$ cat src/rtl/sap_pkg.sv
// sap_pkg: opcodes, control-word bit positions and shared types for the SAP controller.
// Opcode 0011 is JMP only when SAP_CNTRL_JMP_EN is defined.
package sap_pkg;
    localparam logic [3:0] OP_LDA = 4'b0000;
    localparam logic [3:0] OP_ADD = 4'b0001;
    localparam logic [3:0] OP_SUB = 4'b0010;
    localparam logic [3:0] OP_JMP = 4'b0011;
    localparam logic [3:0] OP_OUT = 4'b1110;
    localparam logic [3:0] OP_HLT = 4'b1111;
    localparam int CP = 0;
    localparam int EP = 1;
    localparam int LM = 2;
    localparam int CE = 3;
    localparam int LI = 4;
    localparam int EI = 5;
    localparam int LA = 6;
    localparam int EA = 7;
    localparam int SU = 8;
    localparam int EU = 9;
    localparam int LB = 10;
    localparam int LO = 11;
    localparam int LP = 12;
    localparam int CTRL_W = 13;
    typedef logic [CTRL_W-1:0] ctrl_t;
    typedef enum logic [2:0] {T1, T2, T3, T4, T5, T6, HALTED} tstate_e;
    function automatic ctrl_t cw(input int unsigned b);
        return ctrl_t'(1) << b;
    endfunction
endpackage

$ cat src/rtl/sap_ring_counter.sv
// sap_ring_counter: T1..T6 ring with run gating, halt entry (HLT at T4 or pending halt at T6)
// and the one-hot t_state view.
module sap_ring_counter
    import sap_pkg::*;
(
    input  logic       CLK,
    input  logic       RESET,
    input  logic       run,
    input  logic       halt_req,
    input  logic       hlt,
    output tstate_e    state,
    output logic [5:0] t_state
);
    tstate_e state_n;
    logic    halt_pend;
    always_comb begin
        state_n = state;
        if (run && state != HALTED)
            state_n = ((state == T4 && hlt) || (state == T6 && (halt_pend || halt_req))) ? HALTED :
                      state == T6 ? T1 : tstate_e'(state + 3'd1);
    end
    // A request is held until the ring actually enters HALTED.
    always_ff @(posedge CLK or posedge RESET) begin
        if (RESET) begin
            state     <= T1;
            halt_pend <= 1'b0;
        end else begin
            state     <= state_n;
            halt_pend <= (halt_pend || halt_req) && state_n != HALTED;
        end
    end
    assign t_state = state == HALTED ? 6'd0 : 6'b1 << state;
endmodule

$ cat src/rtl/sap_controller.sv
// sap_controller: SAP-1 sequencer decoding the opcode into the 13-bit control word.
// Define SAP_CNTRL_JMP_EN to enable JMP (0011) and the Lp control bit.
module sap_controller
    import sap_pkg::*;
(
    input  logic       CLK,
    input  logic       RESET,
    input  logic       run,
    input  logic       halt_req,
    input  logic [3:0] opcode,
    output logic [12:0] ctrl,
    output logic [5:0] t_state,
    output logic       instr_done,
    output logic       halted
);
    tstate_e    state;
    logic [3:0] op_q;
    logic [3:0] op;
    ctrl_t      c;
    sap_ring_counter u_ring (
        .CLK(CLK),
        .RESET(RESET),
        .run(run),
        .halt_req(halt_req),
        .hlt(opcode == OP_HLT),
        .state(state),
        .t_state(t_state)
    );
    always_ff @(posedge CLK or posedge RESET) begin
        if (RESET) op_q <= '0;
        else if (run && state == T4) op_q <= opcode;
    end
    // T4 decodes the live IR nibble; later states use the copy taken on the T4 edge.
    assign op = state == T4 ? opcode : op_q;
    always_comb begin
        c = '0;
        case (state)
            T1: c = cw(EP) | cw(LM);
            T2: c = cw(CP);
            T3: c = cw(CE) | cw(LI);
            T4: case (op)
                OP_LDA, OP_ADD, OP_SUB: c = cw(EI) | cw(LM);
                OP_OUT: c = cw(EA) | cw(LO);
`ifdef SAP_CNTRL_JMP_EN
                OP_JMP: c = cw(EI) | cw(LP);
`endif
                default: c = '0;
            endcase
            T5: case (op)
                OP_LDA: c = cw(CE) | cw(LA);
                OP_ADD, OP_SUB: c = cw(CE) | cw(LB);
                default: c = '0;
            endcase
            T6: case (op)
                OP_ADD: c = cw(EU) | cw(LA);
                OP_SUB: c = cw(EU) | cw(LA) | cw(SU);
                default: c = '0;
            endcase
            default: c = '0;
        endcase
    end
    assign ctrl       = (run && !RESET) ? c : '0;
    assign instr_done = run && state == T6;
    assign halted     = state == HALTED;
endmodule

$ cat config.mk
export PLATFORM = ihp-sg13g2
export DESIGN_NAME = sap_controller
export DESIGN_NICKNAME = d
export VERILOG_FILES = /design/src/rtl/sap_pkg.sv /design/src/rtl/sap_ring_counter.sv /design/src/rtl/sap_controller.sv
export SDC_FILE = /design/constraint.sdc
export NUM_CORES = 1
export LEC_CHECK = 0
export ABC_AREA = 1
export BUFFER_PORTS_ARGS = -buffer_cell sg13g2_buf_2
export CELL_PAD_IN_SITES_DETAIL_PLACEMENT = 1
export CELL_PAD_IN_SITES_GLOBAL_PLACEMENT = 2
export CORE_MARGIN = 17
export CORE_UTILIZATION = 30
export CTS_CLUSTER_DIAMETER = 80
export CTS_CLUSTER_SIZE = 5
export DETAILED_ROUTE_END_ITERATION = 8
export PLACE_DENSITY = 0.9
export SLEW_MARGIN = 20
export SYNTH_ARGS = -nofsm -noshare
export SYNTH_HDL_FRONTEND = slang
export SYNTH_HIERARCHICAL = 1
export SYNTH_SLANG_ARGS = --single-unit
$ cat constraint.sdc
create_clock -name CLK -period 1.58 [get_ports CLK]
set_input_delay 0.158 -clock CLK [delete_from_list [all_inputs] [get_ports CLK]]
set_output_delay 0.158 -clock CLK [all_outputs]
set_load 0.1 [all_outputs]
# == After elaboration in Yosys (flattened, before gate mapping) ==
# Index checks and enable logic that the tools add are counted.
# totals
register_bits,8
input_bits,8
ramBits,0
latch_bits,0
wordCells,41
n_memories,0
rom_bits,0
output_inout_bits,21
# classes
multipliers,0
n_reduce_logical,14
div_mod_pow,0
n_shift,1
n_mux,10
eq_ne,12
add_sub_neg,1
bitwise_logic,0
order_cmp,0
# op_table
op,n
$pmux W12 S6,1
$pmux W12 S2,1
$pmux W11 S2,1
$pmux W10 S2,1
$mux W13,1
$eq A3 B3 Y1 const B,3
$mux W3,3
$eq A4 B4 Y1 const B,2
$logic_and A1 B1 Y1,7
$eq A3 B2 Y1 const B,2
$mux W6,1
$ne A3 B3 Y1 const B,2
$shl A1 B3 Y6 const A,1
$eq A4 B1 Y1 const B,1
$eq A4 B2 Y1 const B,1
$logic_not A4 Y1,1
$mux W4,1
$add A3 B1 Y3 const B,1
$eq A3 B1 Y1 const B,1
$logic_not A3 Y1,1
$reduce_or A3 Y1,1
$logic_or A1 B1 Y1,2
$reduce_or A2 Y1,1
$logic_not A1 Y1,1

# == Logic depth before layout (Yosys ltp) ==
# Gate-level depths: netlist of the first run.
# logic_depth
ltp_word,7
depth_mapped,10
depth_no_buf,10

# == By module ==
# The synthesis of the first run kept the hierarchy.
# modules_own_cells
module,seq_area_each_um2,n_inst,area_per_inst_um2,cells_per_inst
sap_controller,196.0,1,800.2,78
sap_ring_counter,196.0,1,509.8,40

# == Least setup slack after synthesis of the first run ==
# No wires, ideal clock.
# synth_path
path_kind,register -> output
startpoint,register u_ring.state[1]
endpoint,output port ctrl[11]
slack_ns,-1.092
arrival_ns,2.514
path_buffers,1
path_stages_with_launch,6
t_required_ns,1.422
cell_sequence,dfrbpq_1 -> nand3_1 -> nand2b_1 -> nand2_2 -> nor4_1 -> buf_1
# synth_via
elab_chain_len,7
elab_cells_between_ends,15
cone_classes,8 x eq/ne; 4 x mux; 3 x reduce/logical
# synth_rtl
element,line,text
from (decl),sap_ring_counter.sv:11,"output tstate_e state,"
from (signal assigned),sap_ring_counter.sv:28,state <= state_n;
$eq A3 B2 Y1,"sap_controller.sv:34, sap_controller.sv:37",
$mux W4,sap_controller.sv:34,assign op = state == T4 ? opcode : op_q;
$eq A4 B2 Y1 (tied with other cells),sap_controller.sv:41,T4: case (op)
$reduce_or A3 Y1,sap_controller.sv:41,
$pmux W12 S2,sap_controller.sv:41,
$pmux W12 S6 (*),sap_controller.sv:37,case (state)
$mux W13 (*),sap_controller.sv:62,assign ctrl = (run && !RESET) ? c : '0;
to (decl),sap_controller.sv:11,"output logic [12:0] ctrl,"
# Every way passes the cells marked *; elsewhere a longest branch is shown, timed or not.

# == Worst setup path after layout of the first run ==
# layout_path
startpoint,register u_ring.state[2]
endpoint,output port ctrl[2]
# Same word-level chain as after synthesis.

==> flow_summary.ini, run 1 <==
[outcome]
outcome = completed

[worst_hold_path]
hold_start = opcode[3]
hp-class = in2reg
holdPathEnd = op_q[3]
whs_path_depth = 3

[grt]
grt_start_max_net_pins = 9
antenna_found_initial = 0
grtUsageTotal = 0.0419
grt-ovfl-total = 0
grt_pass1_vias = 865
grt_pass1_wl_mm = 4.74

[routing]
via_count = 778
dr.pass1.iters = 4
dr.first_iter.drc_count = 21
wl_per_cell_um = 20.0
ant_nets = 0
drc = 0
vias_per_cell = 5.22
routed_wl_mm = 2.98

[worst_setup_path]
worstPathRequired_ns = 1.42
rr_endpoint = u_ring/halt_pend
end_kind = primary output
start_kind = flip-flop
reg2reg_from = u_ring/state[0]
path_class = reg2out
worstPathArrival_ns = 1.27
cp_max_fo = 8
rrSetupSlack_ns = 0.39
r2r_cells = 9

[floorplan]
rows = 16
die_height_um = 100
core_area_sq_um = 3980
ioPinCount = 29
die_width_um = 100
die-area_sq_um = 10000
tap_cells = 0
start_util = 0.329

[clock_network]
cts.sinks = 8
cts_tree = built
clock_latency_ns = 0.15
cts_root_buf = buf_2
cts.htree.levels = 1
cts_made_buffers = 3
cts_buffer_depth = 2
clk_pin_slew_worst_paths_ns = 0.05

[sta]
period_minus_slack_ns = 1.43
worstMarginPinSlew_ns = 0.238
max_freq_ghz = 0.699
finalSetupViolCount = 0
fin_crit_sh = 0.906
fin_skew_ns = 0.00148
drv_fanout = 0
slew_viol_final = 0
max_slew_margin = 0.905
worst_slack_ns = 0.149
hold_viol = 0
rsz0062_at_grt = no

[power]
ir_worst_vdd_v = 0.00715
p_leak_uw = 0.139
pwr_density_cell_nw_per_um2 = 903

[synth]
synth_top_area_share = 0.299
post-synth-top-count-cell = nand2_1
syn_inst = 118
synth_seq_cells = 8
avgSynthCellArea_sq_um = 11.1
synth_nets = 126
synth_warnings = 4
synthTopCellsByCount = nand2_1, inv_1, nor3_1
synthesis.area_sq_um = 1310
ys.flop_type = dfrbpq_1
synth.top_cells.by_area = dfrbpq_1, nand2_1, inv_1, nor3_1, nand2_2
ys_types = 23
synth_top_area_cell = dfrbpq_1
ys_seq_area_frac = 0.299

[place]
port-buffer-count = 27
dp_slack_ns = 0.248
dp_hpwl_mm = 2.59
gp_congestion = 0.476

[cells_and_area]
nets = 158
syn2layout_area_growth_pct = 24.0
layout-drive-gt1-share = 0.362
utilization = 0.408
fillCellCount = 319
antenna_cells = 0

[flow_run]
drv_cap = 0
## cells by family after synthesis
logic type / after synthesis / share of synthesized area
AOI/OAI and AO/OA: 8 / 0.0582
and+or+nand+nor: 74 / 0.496
other: 1 / 0.00554
buffers and inverters: 26 / 0.130
xor gates and xnor gates: 1 / 0.0111
DFF: 8 / 0.299
## cell usage in the layout, fill, tap and decap left out, drive strengths merged
| master | n |
|---|---|
| buf | 34 |
| nand2 | 33 |
| inv | 23 |
| nor2 | 11 |
| nor3 | 10 |
| dfrbpq | 8 |
| nor2b | 7 |
| nand3 | 5 |
| o21ai | 4 |
| nor4 | 4 |
| a21oi | 3 |
| nand2b | 3 |
| nand4 | 1 |
| tielo | 1 |
| a21o | 1 |
| xnor2 | 1 |
## metrics by stage
step	hold slack, ns	power (uW)	TNS [ns]	instance area (sq um)	std cells
after detailed placement	0.283	1390	0	1580	145
final	0.217	1470	0	1620	149
after floorplan	0.266	1230	-0.491	1370	118
after CTS	0.221	1480	0	1620	149
after global placement	0.280	1380	0	1580	145
after global routing	0.226	1570	0	1620	149
## worst max path at each step
stage,start,endpoint,cells after the start
floorplan,u_ring/state[1],ctrl[11],5
global placement,RESET,ctrl[10],7
detailed placement,RESET,ctrl[10],7
CTS,u_ring/state[2],ctrl[5],9
global route,u_ring/state[2],ctrl[6],8
finish,u_ring/state[2],ctrl[2],9
## cell type report
class | count | area (sq um) | share of cell area
Inverter | 23 | 132 | 0.0816
Clock buffer | 4 | 34.5 | 0.0212
Tie cell | 1 | 7.26 | 0.00447
Multi-Input combinational cell | 83 | 780 | 0.480
Timing Repair Buffer | 30 | 272 | 0.168
Sequential cell | 8 | 397 | 0.245
## flip-flops by register name (all words and copies together) (netlist names)
signal	flops
u_ring/halt_pend	1
op_q	4
u_ring/state	3
## worst max-delay path: stages (launching register included)
cell      delay [ns]
dfrbpq_2        0.24
inv_4           0.05
nor2b_2         0.16
nand2_1         0.09
nand2_2         0.07
nand2_2         0.08
nor2_2          0.09
nand2_1         0.09
nand2_2         0.04
buf_2           0.21
## power breakdown
group          switching (uW)  total [uW]  internal, uW
sequential               50.0         454           404
combinational             683         923           240
clock                    45.3        90.0          44.6
total                     778        1470           688
## timing repair
action / 4_1_cts / 5_1_grt
gates resized for setup: 0 / 1
hold buffers: 0 / 0
setup buffers: 0 / 0
endpoints found under the setup margin: 0 / 2
## routing by layer
metal	part of all wire	global-route usage	up-vias	wire length, um
Metal3	0.44	0.0678	2	1310
Metal2	0.56	0.104	346	1670
Metal1	-	-	430	-
Metal5	0	0	-	0
Metal4	0.0013	0	0	4
(Power assumes the default switching activity.)
==> run 2: changes to the inputs <==
- CORE_UTILIZATION: 30 -> 28
- PLACE_DENSITY: 0.9 -> 0.89
- SYNTH_HIERARCHICAL: 1 -> default
==> flow_summary.ini, run 2 <==
[routing]
drc = 0
dr.first_iter.drc_count = 16
ant_nets = 0
via_count = 671
routed_wl_mm = 2.67
dr.pass1.iters = 3
vias_per_cell = 4.90
wl_per_cell_um = 19.5

[place]
dp_slack_ns = 0.198
place_area_sq_um = 1430
dp_hpwl_mm = 2.35
gp_congestion = 0.459
port-buffer-count = 27
dp.cells = 133

[synth]
synthTopCellsByCount = nand2_1, inv_1, nor2_1
synth_warnings = 1
avgSynthCellArea_sq_um = 10.7
synth_top_area_share = 0.343
synth_top_area_cell = dfrbpq_1
post-synth-top-count-cell = nand2_1
synth_seq_cells = 8
synth.top_cells.by_area = dfrbpq_1, nand2_1, inv_1, nor2_1, o21ai_1
syn_inst = 107
ys_seq_area_frac = 0.343
synth_nets = 115
ys_types = 18
synthesis.area_sq_um = 1140
ys.flop_type = dfrbpq_1

[floorplan]
ioPinCount = 29
tap_cells = 0
core_area_sq_um = 3830
rows = 16
die_height_um = 97.9
die-area_sq_um = 9580
die_width_um = 97.9
start_util = 0.298

[sta]
rsz0062_at_grt = yes
hold-worst-slack_ns = 0.212
max_freq_ghz = 0.668
hold_viol = 0
slew_viol_final = 0
max_slew_margin = 0.913
fin_skew_ns = 0.00654
worst_slack_ns = 0.0819
worstMarginPinSlew_ns = 0.218
fin_crit_sh = 0.948
period_minus_slack_ns = 1.50
finalSetupViolCount = 0
finalSetupTns_ns = 0
drv_fanout = 0

[cells_and_area]
fillCellCount = 316
top_register = op_q
largestRegisters = op_q (4), u_ring.state (3), u_ring.halt_pend (1)
final_cell_mix = nand2_1, buf_2, inv_1
stdcell_area_sq_um = 1510
final_cells = 137
layout-drive-gt1-share = 0.365
layout_commonest_cell = nand2_1
nets = 146
syn2layout_area_growth_pct = 32.2
antenna_cells = 0
largest_reg_flops = 4

[worst_setup_path]
start_kind = flip-flop
path_class = reg2out
critPathMaxStageDelay_ns = 0.25
cp_max_fo = 7
worstPathArrival_ns = 1.34
reg2reg_from = u_ring.state[2]
crit_chain = inv_4 -> nand3_1 -> buf_2 -> o21ai_1 -> nand2_2 -> nor4_2 -> buf_2
critPathMostFrequentCell = buf_2
worstPathRequired_ns = 1.42
rrSetupSlack_ns = 0.58
setup.worst_path.start = u_ring.state[2]
end_kind = primary output
crit_buf_inv = 3
cp_slowest_cell = buf_2
cp_top_family = buffers and inverters

[clock_network]
clk_pin_slew_worst_paths_ns = 0.05
post-cts-setup-buffers = 0
cts_resized = 0
cts_buffer_depth = 2
cts_made_buffers = 3
cts_tree = built
clock_latency_ns = 0.15
cts.htree.levels = 1
cts.sinks = 8
cts_root_buf = buf_2
ctsHoldBuffers = 0

[worst_hold_path]
hold_start = opcode[2]
hp-class = in2reg

[grt]
grtUsageTotal = 0.0405
grt_pass1_vias = 747
antenna_found_initial = 0
grt_start_max_net_pins = 9
grt-ovfl-total = 0
grt_pass1_wl_mm = 4.27

[power]
pwr_density_cell_nw_per_um2 = 836
p_leak_uw = 0.135
ir_worst_vdd_v = 0.0106

[outcome]
outcome = completed

[flow_run]
drv_cap = 0
-- run 2: cell count changes after synthesis, moves of 2 or more --
cell	change
a21oi_2	+2
inv_1	+2
nand2_2	-3
nand2b_1	-2
nor2_1	+10
nor2_2	-3
nor2b_1	-2
nor2b_2	-3
nor3_1	-6
nor4_1	-3
o21ai_1	+2
-- run 2: routing by layer --
layer   GRT usage  share of wire  wire [um]  up-vias
Metal1          -              -          -      380
Metal2      0.111           0.57       1530      289
Metal3     0.0579           0.43       1130        2
Metal4          0        0.00075          2        0
Metal5          0              0          0        -
-- run 2: tightest hold or removal path: stages --
cell	delay (ns)
buf_2	0.06
inv_1	0.05
o21ai_1	0.06
-- run 2: where the power goes --
part	internal, uW	switching (uW)
Combinational	181	537
Sequential	400	57.9
Clock	44.6	42.6
-- run 2: final timing paths --
path                       cells after the start               end
min in group asynchronous                      2           op_q[3]
min                                            3           op_q[2]
max                                            7           ctrl[7]
min reg2reg                                    2           op_q[2]
max in group asynchronous                      2  u_ring.halt_pend
max reg2reg                                    9  u_ring.halt_pend
-- run 2: cells by family (layout without fill, tap and decap cells) --
family / after synthesis / count (layout) / share of synthesized area
other: 1 / 1 / 0.00635
AO/OA/AOI/OAI: 10 / 10 / 0.0889
AND/OR/NAND/NOR: 61 / 61 / 0.417
buffers and inverters: 27 / 57 / 0.144
flip-flops: 8 / 8 / 0.343
-- run 2: layout make-up --
type	count	area, sq um	share of cell area
Sequential cell	8	397	0.263
Inverter	24	136	0.0900
Clock buffer	4	34.5	0.0228
Timing Repair Buffer	29	305	0.202
Multi-Input combinational cell	71	631	0.418
Tie cell	1	7.26	0.00480
-- run 2: through the flow --
| step | power, uW | util |
|---|---|---|
| global route | 1350 | 0.394 |
| detailed placement | 1170 | 0.373 |
| floorplan | 1040 | - |
| CTS | 1260 | 0.382 |
| finish | 1260 | 0.394 |
| global placement | 1160 | 0.373 |
==> run 3: changes to the inputs <==
- CORE_UTILIZATION: 28 -> 29
- CTS_BUF_LIST: default -> sg13g2_buf_4 sg13g2_buf_8
- PLACE_DENSITY: 0.89 -> 0.92
==> flow_summary.ini, run 3 (synthesis gave the netlist of run 2 again) <==
[grt]
antenna_found_initial = 0
grt_pass1_vias = 781
grtUsageTotal = 0.0469
grt-ovfl-total = 0
grt_start_max_net_pins = 9
grt_pass1_wl_mm = 4.73

[clock_network]
cts.sinks = 8
cts_made_buffers = 3
cts_tree = built
cts_buffer_depth = 2
cts_root_buf = buf_4
cts.htree.levels = 1
clock_latency_ns = 0.17
clk_pin_slew_worst_paths_ns = 0.04

[sta]
max_slew_margin = 0.911
fin_crit_sh = 0.976
hold_viol = 0
finalSetupViolCount = 0
max_freq_ghz = 0.649
slew_viol_final = 0
drv_fanout = 0
fin_skew_ns = 0.00247
worstMarginPinSlew_ns = 0.223
hold-worst-slack_ns = 0.196
rsz0062_at_grt = yes
period_minus_slack_ns = 1.54

[floorplan]
die_width_um = 96.8
ioPinCount = 29
start_util = 0.303
core_area_sq_um = 3770
tap_cells = 0
rows = 16
die-area_sq_um = 9370
die_height_um = 96.8

[routing]
dr.first_iter.drc_count = 15
ant_nets = 0
routed_wl_mm = 2.91
via_count = 719
vias_per_cell = 5.10
wl_per_cell_um = 20.7
dr.pass1.iters = 4
drc = 0

[worst_setup_path]
crit_chain = inv_4 -> nand3_1 -> buf_2 -> o21ai_1 -> buf_2 -> nand2_2 -> nor4_2 -> buf_2
path_class = reg2out
start_kind = flip-flop
setup.worst_path.start = u_ring.state[2]
cp_slowest_cell = buf_2
r2r_cells = 7
critPathCapture = ctrl[11]
rrSetupSlack_ns = 0.50
cp_max_fo = 5
reg2reg_from = u_ring.state[2]
worstPathRequired_ns = 1.42
worstPathArrival_ns = 1.38
rr_endpoint = op_q[3]
critPathMaxStageDelay_ns = 0.25
end_kind = primary output
critPathMostFrequentCell = buf_2

[cells_and_area]
largestRegisters = op_q (4), u_ring.state (3), u_ring.halt_pend (1)
antenna_cells = 0
syn2layout_area_growth_pct = 39.7
layout_commonest_cell = nand2_1
top_register = op_q
layout-drive-gt1-share = 0.376
final_cell_mix = nand2_1, inv_1, buf_2
nets = 150
largest_reg_flops = 4
final_cells = 141
stdcell_area_sq_um = 1600
utilization = 0.423

[power]
ir_worst_vdd_v = 0.00426
pwr_density_cell_nw_per_um2 = 847
p_leak_uw = 0.130

[place]
dp.cells = 133
gp_congestion = 0.477
port-buffer-count = 27
dp_hpwl_mm = 2.36
place_area_sq_um = 1430

[flow_run]
drv_cap = 0

[worst_hold_path]
hp-class = in2reg

[outcome]
outcome = completed
==> run 3: cell type report <==
cell class                      count  area, sq um
Clock buffer                        3         43.5
Multi-Input combinational cell     71          639
Tie cell                            1         7.26
Inverter                           24          136
Timing Repair Buffer               33          368
Fill cell                         293         2180
Sequential cell                     8          397
Clock inverter                      1         5.44
==> run 3: critical path, delay by kind of cell (launching register included) <==
kind,cells,cell delay [ns]
AND/OR/NAND/NOR,3,0.35
buffers and inverters,4,0.55
AO/OA/AOI/OAI,1,0.10
flip-flops,1,0.22
==> run 3: metrics by stage <==
| step | setup slack, ns | TNS [ns] | total power (uW) |
|---|---|---|---|
| finish | 0.0382 | 0 | 1350 |
| global route | -0.0495 | -0.207 | 1440 |
| CTS | -0.0240 | -0.0470 | 1300 |
| detailed placement | 0.154 | 0 | 1170 |
| global placement | 0.188 | 0 | 1160 |
| floorplan | -0.272 | -0.412 | 1040 |
==> run 3: routing by layer <==
layer | vias to the layer above | routed length (um) | GRT usage
Metal5 | - | 0 | 0
Metal4 | 0 | 51 | 0
Metal3 | 9 | 1150 | 0.0651
Metal2 | 321 | 1710 | 0.132
Metal1 | 389 | - | -
==> run 3: worst min path at each step <==
stage               slack [ns]  cells after the start      start      end
global route              0.22                      3  opcode[2]  op_q[2]
detailed placement        0.30                      2    op_q[2]  op_q[2]
finish                    0.20                      3  opcode[2]  op_q[2]
floorplan                 0.28                      2    op_q[2]  op_q[2]
global placement          0.29                      2    op_q[1]  op_q[1]
CTS                       0.20                      3  opcode[2]  op_q[2]
==> run 3: repair_timing <==
action / CTS / global route
hold buffers: 0 / 0
gates cloned: 0 / 0
endpoints found under the setup margin: 5 / 9
hold endpoints to repair: 0 / 0
pin swaps: 0 / 2
setup buffers: 0 / 4
resized for setup: 3 / 13
==> run 3: power breakdown <==
part | switching (uW) | internal, uW
logic | 561 | 211
registers | 58.6 | 401
clock network | 49.0 | 71.4
